This run uses the ASAP7 PDK with modified .lib files. The gates' delay, capacitance and power values were changed, so the results differ from those of the original ASAP7. The other PDK files (.lef, .gds, wire RC) are unchanged.

--- src/rtl/stability_digit_ctrl.sv ---
// Stability score controller: saturating level register, NORMAL/WARN/DEPLETED classification,
// blinking/steady decimal-point request and a zero-entry pulse for the stability digit.
module stability_digit_ctrl #(
    parameter int unsigned INIT_LEVEL = 9,
    parameter int unsigned MAX_LEVEL  = 15,
    parameter int unsigned WARN_LEVEL = 3,
    parameter int unsigned BLINK_HALF = 25000000
) (
    input  logic       clk,
    input  logic       rst,
    input  logic       inc_pulse,
    input  logic       dec_pulse,
    input  logic [3:0] amount,
    input  logic       set_valid,
    input  logic [3:0] set_value,
    input  logic       freeze,
    output logic [3:0] hex_value,
    output logic       dp_out,
    output logic       critical,
    output logic       zero_event
);

    localparam int unsigned CntW    = (BLINK_HALF > 2) ? $clog2(BLINK_HALF) : 1;
    localparam logic [3:0]  MaxLvl  = 4'(MAX_LEVEL);
    localparam logic [3:0]  WarnLvl = 4'(WARN_LEVEL);
    localparam logic [3:0]  InitLvl = 4'(INIT_LEVEL);
    localparam logic [CntW-1:0] CntLast = CntW'(BLINK_HALF - 1);

    typedef enum logic [1:0] {StNormal, StWarn, StDepleted} state_e;

    function automatic state_e level_to_state(input logic [3:0] lvl);
        if (lvl == 4'd0) begin
            return StDepleted;
        end else if (lvl <= WarnLvl) begin
            return StWarn;
        end
        return StNormal;
    endfunction

    logic [3:0]      level_q, level_d;
    state_e          state_q, state_d;
    logic [CntW-1:0] cnt_q, cnt_d;
    logic            phase_q, phase_d;
    logic            zero_q, zero_d;
    logic [4:0]      sum;

    always_comb begin
        sum     = {1'b0, level_q} + {1'b0, amount};
        level_d = level_q;
        if (set_valid) begin
            level_d = (set_value > MaxLvl) ? MaxLvl : set_value;
        end else if (freeze || (inc_pulse && dec_pulse)) begin
            level_d = level_q;
        end else if (inc_pulse) begin
            level_d = (sum > {1'b0, MaxLvl}) ? MaxLvl : sum[3:0];
        end else if (dec_pulse) begin
            level_d = (level_q >= amount) ? (level_q - amount) : 4'd0;
        end
        state_d = level_to_state(level_d);
        zero_d  = (level_d == 4'd0) && (level_q != 4'd0);
    end

    // Blink restarts only on entry into WARN; moves within WARN keep the running phase.
    always_comb begin
        cnt_d   = '0;
        phase_d = 1'b1;
        if (state_d == StWarn && state_q == StWarn) begin
            if (cnt_q == CntLast) begin
                cnt_d   = '0;
                phase_d = ~phase_q;
            end else begin
                cnt_d   = cnt_q + 1'b1;
                phase_d = phase_q;
            end
        end
    end

    always_ff @(posedge clk) begin
        if (rst) begin
            level_q <= InitLvl;
            state_q <= level_to_state(InitLvl);
            cnt_q   <= '0;
            phase_q <= 1'b1;
            zero_q  <= 1'b0;
        end else begin
            level_q <= level_d;
            state_q <= state_d;
            cnt_q   <= cnt_d;
            phase_q <= phase_d;
            zero_q  <= zero_d;
        end
    end

    always_comb begin
        dp_out = 1'b0;
        unique case (state_q)
            StNormal:   dp_out = 1'b0;
            StWarn:     dp_out = phase_q;
            StDepleted: dp_out = 1'b1;
            default:    dp_out = 1'b0;
        endcase
    end

    assign hex_value  = level_q;
    assign critical   = (state_q != StNormal);
    assign zero_event = zero_q;

endmodule
--- config.mk ---
export PLATFORM = asap7
export DESIGN_NAME = stability_digit_ctrl
export DESIGN_NICKNAME = d
export VERILOG_FILES = /design/src/rtl/stability_digit_ctrl.sv
export SDC_FILE = /design/constraint.sdc
export NUM_CORES = 1
export LEC_CHECK = 0
export BUFFER_PORTS_ARGS = -buffer_cell BUFx2_ASAP7_75t_R
export CORE_ASPECT_RATIO = 0.5
export CORE_UTILIZATION = 25
export CORNER = TC
export DETAILED_ROUTE_END_ITERATION = 10
export PLACE_DENSITY_LB_ADDON = 0.15
export SYNTH_ARGS = -nofsm -noshare
export SYNTH_HDL_FRONTEND = slang
export SYNTH_SLANG_ARGS = --single-unit
export TC_NLDM_LIB_FILES = /design/modified/asap7sc7p5t_AO_RVT_TT_nldm_211120.lib /design/modified/asap7sc7p5t_INVBUF_RVT_TT_nldm_220122.lib /design/modified/asap7sc7p5t_OA_RVT_TT_nldm_211120.lib /design/modified/asap7sc7p5t_SIMPLE_RVT_TT_nldm_211120.lib /design/modified/asap7sc7p5t_SEQ_RVT_TT_nldm_220123.lib
export TNS_END_PERCENT = 5
--- constraint.sdc ---
# times in ps, capacitances in fF
create_clock -name clk -period 460 [get_ports clk]
set_clock_uncertainty 15 [all_clocks]
set_input_delay 46 -clock clk [delete_from_list [all_inputs] [get_ports clk]]
set_output_delay 46 -clock clk [all_outputs]
set_load 1 [all_outputs]
--- asap7_excerpts/config.mk ---
# Some lines of asap7/config.mk
# The design's config.mk overrides what is set with ?=.
export DONT_USE_CELLS          = *x1p*_ASAP7* *xp*_ASAP7*
export DONT_USE_CELLS          += SDF* ICG*
export PLACE_DENSITY ?= 0.60
export MIN_ROUTING_LAYER       ?= M2
export MIN_CLK_ROUTING_LAYER   ?= M4
export MAX_ROUTING_LAYER       ?= M7
--- asap7_excerpts/tech.lef ---
# Some lines of asap7/lef/asap7_tech_1x_201209.lef
LAYER M1
  TYPE ROUTING ;
  DIRECTION VERTICAL ;
  PITCH 0.036 ;
  WIDTH 0.018 ;
END M1
LAYER M2
  TYPE ROUTING ;
  DIRECTION HORIZONTAL ;
  WIDTH 0.018 ;
  PITCH 0.045 0.036 ;
END M2
LAYER M3
  TYPE ROUTING ;
  DIRECTION VERTICAL ;
  PITCH 0.036 ;
  WIDTH 0.018 ;
END M3
LAYER M4
  TYPE ROUTING ;
  DIRECTION HORIZONTAL ;
  PITCH 0.048 ;
  WIDTH 0.024 ;
END M4
LAYER M5
  TYPE ROUTING ;
  DIRECTION VERTICAL ;
  PITCH 0.048 ;
  WIDTH 0.024 ;
END M5
LAYER M6
  TYPE ROUTING ;
  DIRECTION HORIZONTAL ;
  PITCH 0.064 ;
  WIDTH 0.032 ;
END M6
LAYER M7
  TYPE ROUTING ;
  DIRECTION VERTICAL ;
  PITCH 0.064 ;
  WIDTH 0.032 ;
  TYPE ROUTING ;
  DIRECTION VERTICAL ;
END M7
# Some lines of asap7/lef/asap7sc7p5t_28_R_1x_220121a.lef
SITE asap7sc7p5t
  CLASS CORE ;
  SIZE 0.054 BY 0.270 ;
END asap7sc7p5t
--- asap7_excerpts/setRC.tcl ---
# Some lines of asap7/setRC.tcl
# kohm/um and fF/um, for estimates until the routed wires are extracted.
set_layer_rc -layer M2 -resistance 4.62311E-02 -capacitance 1.84542E-01
set_layer_rc -layer M3 -resistance 3.63251E-02 -capacitance 1.53955E-01
set_layer_rc -layer M4 -resistance 2.03083E-02 -capacitance 1.89434E-01
set_layer_rc -layer M5 -resistance 1.93005E-02 -capacitance 1.71593E-01
set_layer_rc -layer M6 -resistance 1.18619E-02 -capacitance 1.76146E-01
set_layer_rc -layer M7 -resistance 1.25311E-02 -capacitance 1.47030E-01
set_wire_rc -signal -resistance 3.23151E-02 -capacitance 1.73323E-01
set_wire_rc -clock -resistance 5.13971E-02 -capacitance 1.44549E-01
--- asap7_excerpts/modified/cells.lib ---
/* modified .lib: these are not the original PDK's values */
/* An excerpt, not the whole library; the values are the modified ones that the flow read. Cells:
   for some kinds of gate, the type with the most instances after synthesis of the first run. Some
   cells of the worst setup path after synthesis of the first run are included. Delay tables are
   given for some arcs of that path, cut to the rows and columns near its slews and loads. Of an
   arc's conditions, only those that set its delay on the path are kept. The other tables are
   samples, cut to their first index points. Units and nominal conditions, the same in each file,
   are given once. Other cells, attributes and tables are omitted. */
/* /design/modified/asap7sc7p5t_AO_RVT_TT_nldm_211120.lib (modified) */
library (asap7sc7p5t_AO_RVT_TT_nldm_211120) {
  delay_model : table_lookup;
  capacitive_load_unit (1,ff);
  leakage_power_unit : "1pW";
  time_unit : "1ps";
  voltage_unit : "1V";
  input_threshold_pct_fall : 50;
  input_threshold_pct_rise : 50;
  nom_voltage : 0.7;
  output_threshold_pct_fall : 50;
  output_threshold_pct_rise : 50;
  slew_lower_threshold_pct_fall : 10;
  slew_lower_threshold_pct_rise : 10;
  slew_upper_threshold_pct_fall : 90;
  slew_upper_threshold_pct_rise : 90;
  lu_table_template (delay_template_7x7_x1) {
    variable_1 : input_net_transition;
    variable_2 : total_output_net_capacitance;
  }
  cell (AO21x1_ASAP7_75t_R) {
    area : 0.08748;
    leakage_power () {
      value : 114.053;
    }
    pin (Y) {
      direction : output;
      function : "(A1 * A2) + (B)";
    }
    pin (A1) {
      direction : input;
      capacitance : 0.811796;
      rise_capacitance : 0.811796;
      fall_capacitance : 0.799319;
    }
    pin (A2) {
      direction : input;
      capacitance : 0.832229;
      rise_capacitance : 0.832229;
      fall_capacitance : 0.831631;
    }
    pin (B) {
      direction : input;
      capacitance : 0.833276;
      rise_capacitance : 0.824185;
      fall_capacitance : 0.833276;
    }
  }
  cell (AOI211x1_ASAP7_75t_R) {
    area : 0.17496;
    pin (Y) {
      direction : output;
      function : "(!A1 * !B * !C) + (!A2 * !B * !C)";
      timing () {
        related_pin : "A2";
        timing_sense : negative_unate;
        timing_type : combinational;
        cell_rise (delay_template_7x7_x1) {
          index_1 ("10, 20, 40");
          index_2 ("5.76, 11.52, 23.04");
          values ( \
            "32.9213, 57.8931, 107.78", \
            "34.5901, 59.5886, 109.466", \
            "37.5859, 62.6178, 112.525" \
          );
        }
      }
    }
    pin (A1) {
      direction : input;
      capacitance : 1.19917;
      rise_capacitance : 1.18751;
      fall_capacitance : 1.19917;
    }
    pin (A2) {
      direction : input;
      capacitance : 1.32138;
      rise_capacitance : 1.29834;
      fall_capacitance : 1.32138;
    }
    pin (B) {
      direction : input;
      capacitance : 1.28578;
      rise_capacitance : 1.26577;
      fall_capacitance : 1.28578;
    }
    pin (C) {
      direction : input;
      capacitance : 1.40772;
      rise_capacitance : 1.40772;
      fall_capacitance : 1.40672;
    }
  }
}
/* /design/modified/asap7sc7p5t_INVBUF_RVT_TT_nldm_220122.lib (modified) */
library (asap7sc7p5t_INVBUF_RVT_TT_nldm_211120) {
  lu_table_template (delay_template_7x7_x1) {
    variable_1 : input_net_transition;
    variable_2 : total_output_net_capacitance;
  }
  cell (BUFx2_ASAP7_75t_R) {
    area : 0.0729;
    leakage_power () {
      value : 151.433;
    }
    pin (Y) {
      direction : output;
      function : "A";
      timing () {
        related_pin : "A";
        timing_sense : positive_unate;
        timing_type : combinational;
        cell_rise (delay_template_7x7_x1) {
          index_1 ("20, 40, 80");
          index_2 ("5.76, 11.52, 23.04");
          values ( \
            "31.5351, 43.0399, 65.9169", \
            "37.1229, 48.6769, 71.4952", \
            "44.615, 56.2311, 79.1033" \
          );
        }
      }
    }
    pin (A) {
      direction : input;
      capacitance : 0.68922;
      rise_capacitance : 0.68922;
      fall_capacitance : 0.689157;
    }
  }
  cell (INVx1_ASAP7_75t_R) {
    area : 0.04374;
    leakage_power () {
      value : 36.3227;
    }
    pin (Y) {
      direction : output;
      function : "!A";
      timing () {
        related_pin : "A";
        timing_sense : negative_unate;
        timing_type : combinational;
        cell_rise (delay_template_7x7_x1) {
          index_1 ("20, 40");
          index_2 ("1.44, 2.88, 5.76");
          values ( \
            "11.9095, 16.5084, 25.3169", \
            "16.1449, 22.0242, 31.1703" \
          );
        }
      }
    }
    pin (A) {
      direction : input;
      capacitance : 0.669522;
      rise_capacitance : 0.669522;
      fall_capacitance : 0.669219;
    }
  }
}
/* /design/modified/asap7sc7p5t_OA_RVT_TT_nldm_211120.lib (modified) */
library (asap7sc7p5t_OA_RVT_TT_nldm_211120) {
  lu_table_template (delay_template_7x7_x1) {
    variable_1 : input_net_transition;
    variable_2 : total_output_net_capacitance;
  }
  cell (OAI21x1_ASAP7_75t_R) {
    area : 0.11664;
    leakage_power () {
      value : 84.051;
    }
    pin (Y) {
      direction : output;
      function : "(!A1 * !A2) + (!B)";
      timing () {
        related_pin : "B";
        timing_sense : negative_unate;
        timing_type : combinational;
        when : "(!A1 * A2)";
        cell_fall (delay_template_7x7_x1) {
          index_1 ("40, 80, 160");
          index_2 ("0.72, 1.44");
          values ( \
            "16.1383, 19.6379", \
            "20.8599, 25.5936", \
            "27.0397, 33.304" \
          );
        }
      }
    }
    pin (A1) {
      direction : input;
      capacitance : 1.26814;
      rise_capacitance : 1.26814;
      fall_capacitance : 1.25064;
    }
    pin (A2) {
      direction : input;
      capacitance : 1.08585;
      rise_capacitance : 1.08585;
      fall_capacitance : 1.08576;
    }
    pin (B) {
      direction : input;
      capacitance : 1.42579;
      rise_capacitance : 1.42335;
      fall_capacitance : 1.42579;
    }
  }
}
/* /design/modified/asap7sc7p5t_SIMPLE_RVT_TT_nldm_211120.lib (modified) */
library (asap7sc7p5t_SIMPLE_RVT_TT_nldm_211120) {
  lu_table_template (delay_template_7x7_x1) {
    variable_1 : input_net_transition;
    variable_2 : total_output_net_capacitance;
  }
  power_lut_template (power_template_7x7_x1) {
    variable_1 : input_transition_time;
    variable_2 : total_output_net_capacitance;
  }
  cell (AND4x1_ASAP7_75t_R) {
    area : 0.10206;
    leakage_power () {
      value : 56.198;
    }
    pin (Y) {
      direction : output;
      function : "(A * B * C * D)";
      internal_power () {
        related_pin : "D";
        rise_power (power_template_7x7_x1) {
          index_1 ("5, 10, 20");
          index_2 ("0.72, 1.44");
          values ( \
            "0.0851157, 0.0881293", \
            "0.0824265, 0.0853561", \
            "0.0788341, 0.0816327" \
          );
        }
      }
    }
    pin (A) {
      direction : input;
      capacitance : 0.832468;
      rise_capacitance : 0.830848;
      fall_capacitance : 0.832468;
    }
    pin (B) {
      direction : input;
      capacitance : 0.773529;
      rise_capacitance : 0.773529;
      fall_capacitance : 0.757637;
    }
    pin (C) {
      direction : input;
      capacitance : 0.769026;
      rise_capacitance : 0.769026;
      fall_capacitance : 0.750526;
    }
    pin (D) {
      direction : input;
      capacitance : 0.794891;
      rise_capacitance : 0.794891;
      fall_capacitance : 0.776723;
    }
  }
  cell (AND4x2_ASAP7_75t_R) {
    area : 0.11664;
    pin (Y) {
      direction : output;
      function : "(A * B * C * D)";
      timing () {
        related_pin : "A";
        timing_sense : positive_unate;
        timing_type : combinational;
        cell_rise (delay_template_7x7_x1) {
          index_1 ("40, 80");
          index_2 ("1.44, 2.88");
          values ( \
            "35.4698, 39.4211", \
            "42.9852, 47.0229" \
          );
        }
      }
    }
    pin (A) {
      direction : input;
      capacitance : 0.831743;
      rise_capacitance : 0.830388;
      fall_capacitance : 0.831743;
    }
    pin (B) {
      direction : input;
      capacitance : 0.771617;
      rise_capacitance : 0.771617;
      fall_capacitance : 0.756311;
    }
    pin (C) {
      direction : input;
      capacitance : 0.768156;
      rise_capacitance : 0.768156;
      fall_capacitance : 0.751008;
    }
    pin (D) {
      direction : input;
      capacitance : 0.792142;
      rise_capacitance : 0.792142;
      fall_capacitance : 0.774379;
    }
  }
  cell (FAx1_ASAP7_75t_R) {
    area : 0.20412;
    leakage_power () {
      value : 127.313;
    }
    pin (CON) {
      direction : output;
      function : "(!A * !B) + (!A * !CI) + (!B * !CI)";
      timing () {
        related_pin : "CI";
        timing_sense : negative_unate;
        timing_type : combinational;
        when : "(!A * B)";
        cell_rise (delay_template_7x7_x1) {
          index_1 ("10, 20");
          index_2 ("2.88, 5.76");
          values ( \
            "43.2774, 69.7667", \
            "46.8613, 73.3039" \
          );
        }
      }
    }
    pin (SN) {
      direction : output;
      function : "(A * B * !CI) + (A * !B * CI) + (!A * B * CI) + (!A * !B * !CI)";
    }
    pin (A) {
      direction : input;
      capacitance : 2.33851;
      rise_capacitance : 2.33381;
      fall_capacitance : 2.33851;
    }
    pin (B) {
      direction : input;
      capacitance : 2.55579;
      rise_capacitance : 2.5547;
      fall_capacitance : 2.55579;
    }
    pin (CI) {
      direction : input;
      capacitance : 1.91291;
      rise_capacitance : 1.91014;
      fall_capacitance : 1.91291;
    }
  }
  cell (NAND2x1_ASAP7_75t_R) {
    area : 0.08748;
    leakage_power () {
      value : 93.9726;
    }
    pin (Y) {
      direction : output;
      function : "(!A) + (!B)";
      timing () {
        related_pin : "A";
        timing_sense : negative_unate;
        timing_type : combinational;
        cell_fall (delay_template_7x7_x1) {
          index_1 ("10, 20, 40, 80");
          index_2 ("1.44, 2.88, 5.76");
          values ( \
            "7.87723, 10.8778, 16.8147", \
            "9.46145, 12.6631, 18.6227", \
            "11.7426, 15.4851, 22.0877", \
            "14.7693, 19.5589, 27.4891" \
          );
        }
      }
    }
    pin (A) {
      direction : input;
      capacitance : 1.17832;
      rise_capacitance : 1.17832;
      fall_capacitance : 1.13523;
    }
    pin (B) {
      direction : input;
      capacitance : 1.17849;
      rise_capacitance : 1.17672;
      fall_capacitance : 1.17849;
    }
  }
  cell (NOR2x1_ASAP7_75t_R) {
    area : 0.08748;
    leakage_power () {
      value : 67.2915;
    }
    pin (Y) {
      direction : output;
      function : "(!A * !B)";
      timing () {
        related_pin : "A";
        timing_sense : negative_unate;
        timing_type : combinational;
        cell_rise (delay_template_7x7_x1) {
          index_1 ("5, 10");
          index_2 ("0.72, 1.44, 2.88");
          values ( \
            "9.30614, 12.1194, 17.6615", \
            "10.8138, 13.6492, 19.2202" \
          );
        }
      }
    }
    pin (A) {
      direction : input;
      capacitance : 1.35184;
      rise_capacitance : 1.30105;
      fall_capacitance : 1.35184;
    }
    pin (B) {
      direction : input;
      capacitance : 1.37319;
      rise_capacitance : 1.37319;
      fall_capacitance : 1.36986;
    }
  }
  cell (OR3x1_ASAP7_75t_R) {
    area : 0.08748;
    leakage_power () {
      value : 87.92;
    }
    pin (Y) {
      direction : output;
      function : "(A) + (B) + (C)";
    }
    pin (A) {
      direction : input;
      capacitance : 0.721641;
      rise_capacitance : 0.721641;
      fall_capacitance : 0.719083;
    }
    pin (B) {
      direction : input;
      capacitance : 0.674736;
      rise_capacitance : 0.660926;
      fall_capacitance : 0.674736;
    }
    pin (C) {
      direction : input;
      capacitance : 0.675085;
      rise_capacitance : 0.659987;
      fall_capacitance : 0.675085;
    }
  }
  cell (OR4x1_ASAP7_75t_R) {
    area : 0.10206;
    pin (Y) {
      direction : output;
      function : "(A) + (B) + (C) + (D)";
      timing () {
        related_pin : "D";
        timing_sense : positive_unate;
        timing_type : combinational;
        cell_fall (delay_template_7x7_x1) {
          index_1 ("10, 20, 40");
          index_2 ("0.72, 1.44, 2.88");
          values ( \
            "40.6994, 45.0822, 52.208", \
            "42.7129, 47.1183, 54.2433", \
            "46.3981, 50.7907, 57.8796" \
          );
        }
      }
    }
    pin (A) {
      direction : input;
      capacitance : 0.727333;
      rise_capacitance : 0.727333;
      fall_capacitance : 0.722848;
    }
    pin (B) {
      direction : input;
      capacitance : 0.673263;
      rise_capacitance : 0.66011;
      fall_capacitance : 0.673263;
    }
    pin (C) {
      direction : input;
      capacitance : 0.668288;
      rise_capacitance : 0.655175;
      fall_capacitance : 0.668288;
    }
    pin (D) {
      direction : input;
      capacitance : 0.692023;
      rise_capacitance : 0.676846;
      fall_capacitance : 0.692023;
    }
  }
  cell (XOR2x2_ASAP7_75t_R) {
    area : 0.16038;
    leakage_power () {
      value : 315.869;
    }
    pin (Y) {
      direction : output;
      function : "(A * !B) + (!A * B)";
      timing () {
        related_pin : "A";
        timing_sense : positive_unate;
        timing_type : combinational;
        when : "!B";
        cell_rise (delay_template_7x7_x1) {
          index_1 ("5, 10, 20");
          index_2 ("1.44, 2.88");
          values ( \
            "16.3501, 19.123", \
            "17.2063, 19.9773", \
            "18.7939, 21.552" \
          );
        }
      }
      internal_power () {
        related_pin : "B";
        when : "!A";
        rise_power (power_template_7x7_x1) {
          index_1 ("5, 10, 20");
          index_2 ("1.44, 2.88, 5.76");
          values ( \
            "0.150525, 0.155232, 0.16125", \
            "0.148395, 0.153362, 0.159463", \
            "0.146276, 0.150699, 0.154242" \
          );
        }
      }
    }
    pin (A) {
      direction : input;
      capacitance : 1.04975;
      rise_capacitance : 0.956628;
      fall_capacitance : 1.04975;
    }
    pin (B) {
      direction : input;
      capacitance : 1.10812;
      rise_capacitance : 1.10812;
      fall_capacitance : 1.09934;
    }
  }
}
/* /design/modified/asap7sc7p5t_SEQ_RVT_TT_nldm_220123.lib (modified) */
library (asap7sc7p5t_SEQ_RVT_TT_nldm_220123) {
  lu_table_template (delay_template_7x7) {
    variable_1 : input_net_transition;
    variable_2 : total_output_net_capacitance;
  }
  power_lut_template (passive_power_template_7x1) {
    variable_1 : input_transition_time;
  }
  cell (DFFHQNx1_ASAP7_75t_R) {
    area : 0.2916;
    leakage_power () {
      value : 218.25;
    }
    pin (QN) {
      direction : output;
      function : "IQN";
      timing () {
        related_pin : "CLK";
        timing_sense : non_unate;
        timing_type : rising_edge;
        cell_fall (delay_template_7x7) {
          index_1 ("5, 10, 20");
          index_2 ("2.88, 5.76, 11.52, 23.04");
          values ( \
            "42.4403, 51.3873, 66.242, 93.7116", \
            "43.6918, 52.6391, 67.4901, 94.9723", \
            "46.0471, 54.9966, 69.8528, 97.3303" \
          );
        }
      }
    }
    pin (CLK) {
      direction : input;
      capacitance : 0.460494;
      rise_capacitance : 0.460233;
      fall_capacitance : 0.460494;
      internal_power () {
        when : "(!D * !QN)";
        fall_power (passive_power_template_7x1) {
          index_1 ("5, 10");
          values ( \
            "0.45907, 0.456324" \
          );
        }
      }
    }
    pin (D) {
      direction : input;
      capacitance : 0.542057;
      rise_capacitance : 0.542057;
      fall_capacitance : 0.539035;
    }
    ff (IQN,IQNN) {
      clocked_on : "CLK";
      next_state : "!D";
    }
  }
}
(results with the modified .lib)
# Use of the excerpt's cells after synthesis of the first run
[synth_cell_usage]
columns = ["lib_cell", "count", "area_um2"]
rows = [
  ["DFFHQNx1", 33, 9.623],
  ["AND4x1", 19, 1.939],
  ["INVx1", 18, 0.787],
  ["OR3x1", 16, 1.400],
  ["AO21x1", 11, 0.962],
  ["NAND2x1", 11, 0.962],
  ["XOR2x2", 9, 1.443],
  ["OAI21x1", 9, 1.050],
  ["OR4x1", 8, 0.816],
  ["BUFx2", 8, 0.583],
  ["NOR2x1", 5, 0.437],
  ["FAx1", 3, 0.612],
  ["AOI211x1", 1, 0.175],
  ["AND4x2", 1, 0.117],
  ["types not in the excerpt (16)", 54, 6.065],
  ["total", 206, 26.973],
]

# Slew, load and delay along the worst setup path after synthesis of the first run
# OpenSTA, ideal clock, no wires.
[synth_launch]
path_kind = "reg-to-reg"
launch_clock_arrival_ps = 0.0
[synth_arcs]
columns = ["lib_cell", "arc", "edges", "input_slew_ps", "fanout", "load_cap_fF", "cell_delay_ps", "out_arrival_ps"]
rows = [
  ["DFFHQNx1", "CLK->QN", "rise->fall", 0.0, 6, 5.89, 50.5, 50.5],
  ["INVx1", "A->Y", "fall->rise", 38.9, 3, 2.80, 21.4, 71.9],
  ["NAND2x1", "A->Y", "rise->fall", 25.8, 1, 1.91, 11.2, 83.1],
  ["FAx1", "CI->CON", "fall->rise", 12.3, 2, 3.14, 46.5, 129.6],
  ["FAx1", "CI->SN", "rise->rise", 86.6, 1, 1.42, 79.6, 209.2],
  ["OAI21x1", "B->Y", "rise->fall", 70.7, 1, 0.69, 19.6, 228.8],
  ["OR4x1", "D->Y", "fall->fall", 21.7, 2, 1.33, 46.8, 275.5],
  ["AO22x1", "B1->Y", "fall->fall", 19.9, 2, 2.15, 26.6, 302.2],
  ["AOI211x1", "A2->Y", "fall->rise", 15.4, 8, 6.31, 36.2, 338.3],
  ["BUFx2", "A->Y", "rise->rise", 66.5, 10, 8.31, 47.2, 385.6],
  ["AND4x2", "A->Y", "rise->rise", 40.9, 1, 0.54, 33.2, 418.7],
]
[synth_path_end]
t_arrival_ps = 418.7
required_time_ps = 430.5
setup_slack_ps = 11.8

(results with the modified .lib)
==> results of run 1 <==
## synthesized netlist by cell type (all sizes together)
library cell	n	area share
AND2	5	0.016
AND3	11	0.036
AND4	20	0.076
AO21	11	0.036
AO22	2	0.0097
AO221	2	0.011
AOI21	2	0.0086
AOI211	1	0.0065
BUF	9	0.025
DFFHQN	33	0.36
FA	3	0.023
INV	18	0.029
MAJ	2	0.0097
NAND2	11	0.036
NOR2	5	0.016
NOR3	3	0.018
OA21	4	0.015
OA211	4	0.017
OA22	1	0.0054
OAI21	9	0.039
OAI22	1	0.0054
OR2	7	0.023
OR3	16	0.052
OR4	10	0.039
OR5	2	0.0086
XNOR2	5	0.030
XOR2	9	0.054
## placed cells by master, fill, tap and decap left out, types with 2 or more instances in the layout
cell type  netlist  layout
INVx1           18      19
OR3x1           16      16
OAI21x1          9       9
OR4x1            8       8
OA211x2          4       4
BUFx4f           0       2
OR2x2            7       7
NOR3x1           3       3
OA21x2           4       4
AO22x1           2       2
FAx1             3       3
XNOR2x2          5       5
NAND2x1         11      11
AO21x1          11      11
AND2x2           5       5
AOI21x1          2       2
MAJx2            2       2
DFFHQNx1        33      33
BUFx4            0       5
BUFx3            1       2
NOR2x1           5       5
OR4x2            2       2
OR5x1            2       2
AND3x1          11      11
BUFx2            8      21
AO221x1          2       2
AND4x1          19      19
XOR2x2           9       9
## metrics by stage
stage	setup slack (ps)	total power, mW	std cells	hold slack, ps
4_1_cts	41.84	0.1694	281	17.05
3_5_place_dp	28.61	0.1117	272	34.96
5_1_grt	26.80	0.1742	281	15.08
3_3_place_gp	31.15	0.1118	272	35.33
2_1_floorplan	11.78	0.1039	206	33.21
6_report	42.75	0.1680	281	17.42
## registers in the layout, indices dropped and copies added (netlist names)
register    count
phase_q         1
hex_value       4
zero_event      1
cnt_q          25
state_q         2
## what timing repair did
item                      4_1_cts  5_1_grt
hold endpoints to repair        1        0
gates resized for setup         0        0
hold buffers                    1        0
## metal layers
layer,GRT usage,part of all wire,vias to the layer above
M1,-,-,776
M2,0.08536,0.41,1020
M3,0.08328,0.50,76
M4,0.01949,0.074,9
M5,0.01130,0.020,0
M6,0,0,0
M7,0,0,-
## power by group
group	switching [mW]	internal (mW)	total [mW]
combinational	0.0210	0.0164	0.0375
sequential	0.00250	0.0689	0.0714
clock	0.0301	0.0290	0.0591
## how the worst min path moves through the flow
stage	start	endpoint	slack (ps)
floorplan	cnt_q[4]	cnt_q[4]	33
global route	set_value[3]	hex_value[3]	15
global placement	cnt_q[4]	cnt_q[4]	35
CTS	set_value[3]	hex_value[3]	17
detailed placement	cnt_q[4]	cnt_q[4]	35
finish	rst	hex_value[3]	17
## kinds of logic (layout without fill, tap and decap cells)
group                      after synthesis  count (layout)  synth area share
adders and majority gates                5               5           0.03243
xor gates and xnor gates                14              14           0.08324
and+or+nand+nor                         90              90            0.3200
DFF                                     33              33            0.3568
buffers and inverters                   27              50           0.05405
AOI/OAI and AO/OA                       37              37            0.1535
## tightest hold or removal path, stage by stage
cell    delay, ps
BUFx2          15
BUFx2          22
AO21x1         15
## layout make-up
cell class	count	share of cell area
multi-input cells	146	0.5218
flip-flops and latches	33	0.3159
repair buffers	24	0.06079
well taps	52	0.04978
inverters	18	0.02585
clock buffers	7	0.02441
clock inverters	1	0.001436
==> metrics, run 1 <==
Leak=about 23 nW; Worst Hold Class=in -> reg; CTS Buf Count=5; Tmin final=around 420 ps; post-synth cell types=30; M4 WL=37 um; Hold Fails Final Rpt=0; Crit path arrival time=roughly 450 ps; gr usage total=0.04116; GPL Wtd Cong=roughly 0.53; critical path data required time=between 400 and 500 ps; aggregate routed wire length=~500 um; Worst-Margin Slew=roughly 210 ps; post-DP HPWL=about 380 um; CORE AREA=102.7 sq um; Final Util=0.2965; reg2reg start=hex_value[1]; syn avg cell area=0.1309 sq um; CTS Buffer Depth=2; Syn Nets=between 200 and 250; number of I/O port buffers=20; Initial Util=0.2626; Crit. End Element=flip-flop; Routed Antenna Nets=0; Setup crit start=hex_value[1]; H-Tree Level Count=2; Setup CP Type=reg -> reg; vias in the first global route=1811; Final period util=0.9071; CP Cell Sequence=INVx1 > FAx1 > OAI22x1 > OA211x2 > AO221x1 > OA211x2 > NOR3x1 > AOI211x1 > BUFx6f > AND3x1; Post-DP Area=29.60 sq um; clock sinks=33; Pins Over Slew Limit=0; filler instances=around 480; Setup crit end=cnt_q[16]; Die Y=9.345 um; Initial DRT Pass Iterations=3; clock root cell=BUFx4; post-synthesis sequential area ratio=0.3568; maximum vdd drop=approximately 1300 uV; RSZ-0062 raised after global routing=no; Fmax achieved=2397 MHz; M3 wire len=about 250 um; M2 WL=approximately 200 um; worst stage delay on the critical path=~77 ps; CP Max Fanout=26; Crit path max-delay family=compound AO/OA/AOI/OAI gates; Die X=roughly 17 um; worst rel slew slack=0.3291; gate count of the mapped netlist=roughly 210; 1st-iter DRT viols=19; final design area excluding fillers=between 30 and 40 sq um; largest net degree at the start of global routing=27; FF-to-FF End=cnt_q[16]; worst hold stages=3; crit path buf inv count=2; r2r worst-path depth=10; status=complete, no violations; DR WL/cell=between 1.5 and 2 um; max-cap violation count=0; num rows=26; total number of vias=roughly 1900; CTS tree=done; CP max-delay cell=FAx1; startpoint types=flip-flop; GR Overflow Total=0; share of layout cells above drive strength 1=0.3100; Multi-input gate area=~16 sq um; io pins=21; Cell Area, Synth=26.97 sq um; setup TNS=0 ps; diode count=0; # DRC=0; cell mode on critical path=OA211x2; endpoints failing setup=0; Nets=between 200 and 250; Post-CTS Setup Inserts=0; Worst-path clk slew=around 21 ps; PwrDens=between 5000 and 6000 mW/mm^2; Die Area=~160 sq um; #FFs+latches synth=33; register area=between 9 and 10 sq um; Clock Latency Late Sink=roughly 57 ps; DR vias/cell=6.694; first-pass GRT wire length=around 840 um; R2R Setup Slk=approximately 43 ps; Yosys warnings=1; P&R area growth vs syn=12.92%; Worst path depth=10
Note: power is estimated with default switching activity, not from simulation.
==> run 2, diff against run 1 <==
--- a/config.mk
+++ b/config.mk
@@ -11,8 +11,9 @@
 export CORNER = TC
 export DETAILED_ROUTE_END_ITERATION = 10
 export PLACE_DENSITY_LB_ADDON = 0.15
+export SLEW_MARGIN = 30
 export SYNTH_ARGS = -nofsm -noshare
 export SYNTH_HDL_FRONTEND = slang
 export SYNTH_SLANG_ARGS = --single-unit
 export TC_NLDM_LIB_FILES = /design/modified/asap7sc7p5t_AO_RVT_TT_nldm_211120.lib /design/modified/asap7sc7p5t_INVBUF_RVT_TT_nldm_220122.lib /design/modified/asap7sc7p5t_OA_RVT_TT_nldm_211120.lib /design/modified/asap7sc7p5t_SIMPLE_RVT_TT_nldm_211120.lib /design/modified/asap7sc7p5t_SEQ_RVT_TT_nldm_220123.lib
-export TNS_END_PERCENT = 5
+export TNS_END_PERCENT = 30
==> constraint.sdc (replaced) <==
# times in ps, capacitances in fF
create_clock -name clk -period 460 [get_ports clk]
set_clock_uncertainty 15 [all_clocks]
set_input_delay 138 -clock clk [delete_from_list [all_inputs] [get_ports clk]]
set_output_delay 138 -clock clk [all_outputs]
set_load 1 [all_outputs]
(results with the modified .lib)
==> metrics, run 2 (synthesis gave the netlist of run 1 again) <==
Final period util=0.9571; most common cell after layout, fill and taps aside=DFFHQNx1; total number of vias=1906; PwrDens=between 5000 and 6000 mW/mm^2; Hold Path Sink=cnt_q[4]; Crit path arrival time=about 480 ps; Int Power=0.1147 mW; Crit. End Element=flip-flop; filler instances=~490; status=complete, no violations; CORE AREA=102.7 sq um; critical path data required time=496 ps; hold wc startpoint=cnt_q[4]; # DRC=0; first-pass GRT wire length=~800 um; Top reg by flops=cnt_q; RSZ-0062 raised after global routing=no; endpoints failing setup=0; share of layout cells above drive strength 1=0.3475; CTS tree=done; Worst-Margin Slew=between 200 and 250 ps; CTS resizes=0; max-cap violation count=0; Largest register FFs=25; clock root cell=BUFx4; Pins Over Slew Limit=0; diode count=0; Routed Antenna Nets=0; commonest non-fill, non-tap cells in the layout=DFFHQNx1, BUFx2, AND4x1; M2 WL=approximately 210 um; pre-CTS setup slack=-40.72 ps; Nets=252; Setup crit start=amount[0]; Leak=24.14 nW; Tmin final=about 440 ps; GPL Wtd Cong=between 0.5 and 0.6; Die Area=between 150 and 200 sq um; Post-DP Area=30.46 sq um; clock sinks=33; worst hold stages=2; io pins=21; number of I/O port buffers=20; post-DP HPWL=between 300 and 400 um; setup TNS=0 ps; P&R area growth vs syn=15.84%; CTS Buf Count=5; Hold Fails Final Rpt=0; gr usage total=0.04055; Worst Hold Class=reg -> reg; H-Tree Level Count=2; Clock Latency Late Sink=approximately 56 ps; uppermost routed layer=M5; 1st-iter DRT viols=29; maximum vdd drop=between 1000 and 1500 uV; M3 wire len=235 um; startpoint types=input pin; DR WL/cell=1.740 um; final hold slack=roughly 36 ps; Sw Share=0.3272; final worst setup slack=about 20 ps; CP Max Fanout=14; combinational power share=0.237; Hold Buf Count CTS=0; Die Y=just over 9 um; M4 WL=around 42 um; final design area excluding fillers=roughly 31 sq um; Fmax achieved=approximately 2300 MHz; Worst-path clk slew=around 22 ps; GR Overflow Total=0; Post-CTS Setup Inserts=0; register share of total power=0.419; num rows=26; CTS Buffer Depth=2; Initial DRT Pass Iterations=3; NetSw=0.05578 mW; Initial Util=0.2626; Clock power frac=0.344; DR vias/cell=around 6.6; FF-to-FF End=cnt_q[21]; worst rel slew slack=0.3441; Die X=roughly 17 um; r2r worst-path depth=10; Final Util=0.3041; largest net degree at the start of global routing=26; Setup CP Type=in -> reg; reg2reg start=hex_value[1]; R2R Setup Slk=52 ps; vias in the first global route=1781; aggregate routed wire length=between 500 and 600 um
==> run 2: worst max path at each step <==
stage / to / slack, ps / depth (start not counted)
5_1_grt: cnt_q[24] / 8 / 10
6_report: cnt_q[21] / 20 / 12
3_3_place_gp: cnt_q[24] / -40 / 10
4_1_cts: cnt_q[21] / 21 / 12
2_1_floorplan: cnt_q[24] / -36 / 9
3_5_place_dp: cnt_q[24] / -41 / 10
==> run 2: routing by layer <==
metal,vias up,global-route usage
M1,790,-
M2,1023,0.08660
M3,81,0.07850
M4,12,0.01624
M5,0,0.01615
M6,0,0
M7,-,0
==> run 2: through the flow <==
stage | instances | power [mW]
after global placement | 280 | 0.1149
after detailed placement | 280 | 0.1150
after CTS | 288 | 0.1717
after floorplan | 206 | 0.1045
final | 288 | 0.1705
after global routing | 288 | 0.1759
==> run 2: cell type report <==
type,count,area [sq um],share of cell area
multi-input combinational,146,15.97,0.5110
clock buffer,6,0.6269,0.02007
clock inverter,2,0.1604,0.005133
timing repair buffer,31,2.537,0.08119
inverter,18,0.8165,0.02613
sequential,33,9.623,0.3080
tap,52,1.516,0.04853
==> run 2: power by group through the flow <==
stage,combinational (mW),clock (mW),sequential [mW]
4_1_cts,0.0407,0.0596,0.0715
3_3_place_gp,0.0406,0,0.0743
3_5_place_dp,0.0406,0,0.0743
2_1_floorplan,0.0313,0,0.0731
6_report,0.0404,0.0586,0.0715
5_1_grt,0.0422,0.0620,0.0716
==> run 2: critical path, stage by stage <==
cell      delay [ps]
BUFx2             20
BUFx3             23
NAND2x1            9
FAx1              54
OAI22x1           23
OA211x2           42
AO221x1           25
OA211x2           44
NOR3x1            22
AOI211x1          19
BUFx6f            33
AND4x1            19
==> run 3, diff against run 2 <==
--- a/config.mk
+++ b/config.mk
@@ -11,6 +11,7 @@
 export CORNER = TC
 export DETAILED_ROUTE_END_ITERATION = 10
 export PLACE_DENSITY_LB_ADDON = 0.15
+export REMOVE_ABC_BUFFERS = 1
 export SLEW_MARGIN = 30
 export SYNTH_ARGS = -nofsm -noshare
 export SYNTH_HDL_FRONTEND = slang
(results with the modified .lib)
==> metrics, run 3 (synthesis gave the netlist of run 1 again) <==
Hold Path Sink=cnt_q[4]; DR vias/cell=roughly 6.8; hold wc startpoint=cnt_q[4]; register area=about 9.6 sq um; CTS Buf Count=5; H-Tree Level Count=2; Routed Antenna Nets=0; P&R area growth vs syn=15.73%; Initial DRT Pass Iterations=2; Final Util=0.3039; setup TNS=0 ps; Die Y=just over 9 um; Top reg by flops=cnt_q; Largest register FFs=25; FF-to-FF End=cnt_q[18]; PwrDens=5211 mW/mm^2; worst hold stages=2; DR WL/cell=~1.8 um; RSZ-0062 raised after global routing=no; first-pass GRT wire length=~830 um; CTS Buffer Depth=2; aggregate routed wire length=~530 um; clock sinks=33; Multi-input gate area=15.97 sq um; io pins=21; Crit. End Element=flip-flop; Post-CTS Setup Inserts=0; Crit path max-delay family=adder cells; GPL Wtd Cong=0.5143; GR Overflow Total=0; R2R Setup Slk=approximately 47 ps; Int Power=~0.11 mW; Leak=roughly 24 nW; Worst-Margin Slew=~220 ps; Final period util=0.9789; M3 wire len=274 um; Die X=16.69 um; Pins Over Slew Limit=0; # DRC=0; max-cap violation count=0; CORE AREA=102.7 sq um; diode count=0; clock root cell=BUFx4; status=complete, no violations; Initial Util=0.2626; total number of vias=about 2000; Hold Buf Count CTS=0; CP Cell Sequence=BUFx4f > NAND2x2 > FAx1 > BUFx3 > MAJx2 > MAJx2 > OR4x1 > AO22x2 > AOI211x1 > BUFx3 > AND4x1; reg2reg start=hex_value[1]; num rows=26; endpoints failing setup=0; startpoint types=input pin; number of I/O port buffers=20; Sw Share=0.3272; filler instances=approximately 480; r2r worst-path depth=11; Clock Latency Late Sink=~55 ps; Worst-path clk slew=between 20 and 25 ps; Hold Fails Final Rpt=0; share of layout cells above drive strength 1=0.3376; Fmax achieved=between 2000 and 2500 MHz; Die Area=between 150 and 200 sq um; largest net degree at the start of global routing=26; maximum vdd drop=around 990 uV; crit path buf inv count=3; uppermost routed layer=M5; post-DP HPWL=approximately 400 um; Nets=253; combinational power share=0.252; Worst Hold Class=reg -> reg; NetSw=around 0.053 mW; CP max-delay cell=OR4x1; most common cell after layout, fill and taps aside=DFFHQNx1; vias in the first global route=roughly 1800; CTS tree=done; 1st-iter DRT viols=32; worst rel slew slack=0.3234; worst stage delay on the critical path=approximately 48 ps; gr usage total=0.04144; register share of total power=0.439; M2 WL=215 um; CP Max Fanout=7; commonest non-fill, non-tap cells in the layout=DFFHQNx1, INVx1, AND4x1, BUFx2, OR3x1; M4 WL=between 30 and 40 um; Clock power frac=0.308; critical path data required time=490 ps; Tmin final=450.3 ps; Crit path arrival time=approximately 480 ps; Setup CP Type=in -> reg
-- run 3: per-layer routing --
metal,vias up,GRT usage
M1,792,-
M2,1087,0.08115
M3,72,0.09006
M4,8,0.01699
M5,0,0.01157
M6,0,0
M7,-,0
-- run 3: worst reg2reg max path, delay by kind of cell, from the launching register on --
| family | cells | stage delay [ps] |
|---|---|---|
| AND/OR/NAND/NOR | 2 | 50 |
| buffers and inverters | 3 | 105 |
| flip-flops | 1 | 55 |
| AO/OA/AOI/OAI | 5 | 141 |
| adder cells (fa/ha/maj) | 1 | 38 |
-- run 3: area by class of cell --
class / instances / share of cell area
multi-input cells: 146 / 0.5114
flip-flops and latches: 33 / 0.3083
clock inverters: 3 / 0.004204
inverters: 18 / 0.02569
repair buffers: 32 / 0.08547
clock buffers: 5 / 0.01635
well taps: 52 / 0.04858
-- run 3: worst max-delay path by stage --
stage,start,to,slack [ps],cells past startpoint
after floorplan,amount[1],cnt_q[24],-102,8
after global placement,amount[1],cnt_q[12],-48,10
after CTS,amount[1],cnt_q[12],6,10
final,amount[0],cnt_q[18],10,11
after global routing,amount[1],cnt_q[18],0.5,10
after detailed placement,amount[1],cnt_q[12],-55,10
-- run 3: power groups by stage --
stage               Clock [mW]  Combinational (mW)  Sequential [mW]
floorplan                    0              0.0276           0.0742
global placement             0              0.0401           0.0743
detailed placement           0              0.0402           0.0742
CTS                     0.0510              0.0402           0.0715
global route            0.0538              0.0427           0.0716
finish                  0.0501              0.0410           0.0715
-- run 3: repair_timing --
item / in CTS / in global routing
resized for setup: 0 / 7
endpoints found under the setup margin: 0 / 10
hold endpoints to repair: 0 / 0
-- run 3: through the flow --
stage	hold slack [ps]	cell area (sq um)	setup slack (ps)	cells	total power, mW
after global routing	38.69	31.22	0.5067	289	0.1681
after global placement	34.85	30.30	-48.44	280	0.1144
after CTS	36.09	30.94	5.532	288	0.1627
after detailed placement	35.42	30.30	-54.76	280	0.1144
after floorplan	33.22	26.30	-102.0	197	0.1018
final	36.07	31.22	9.714	289	0.1627
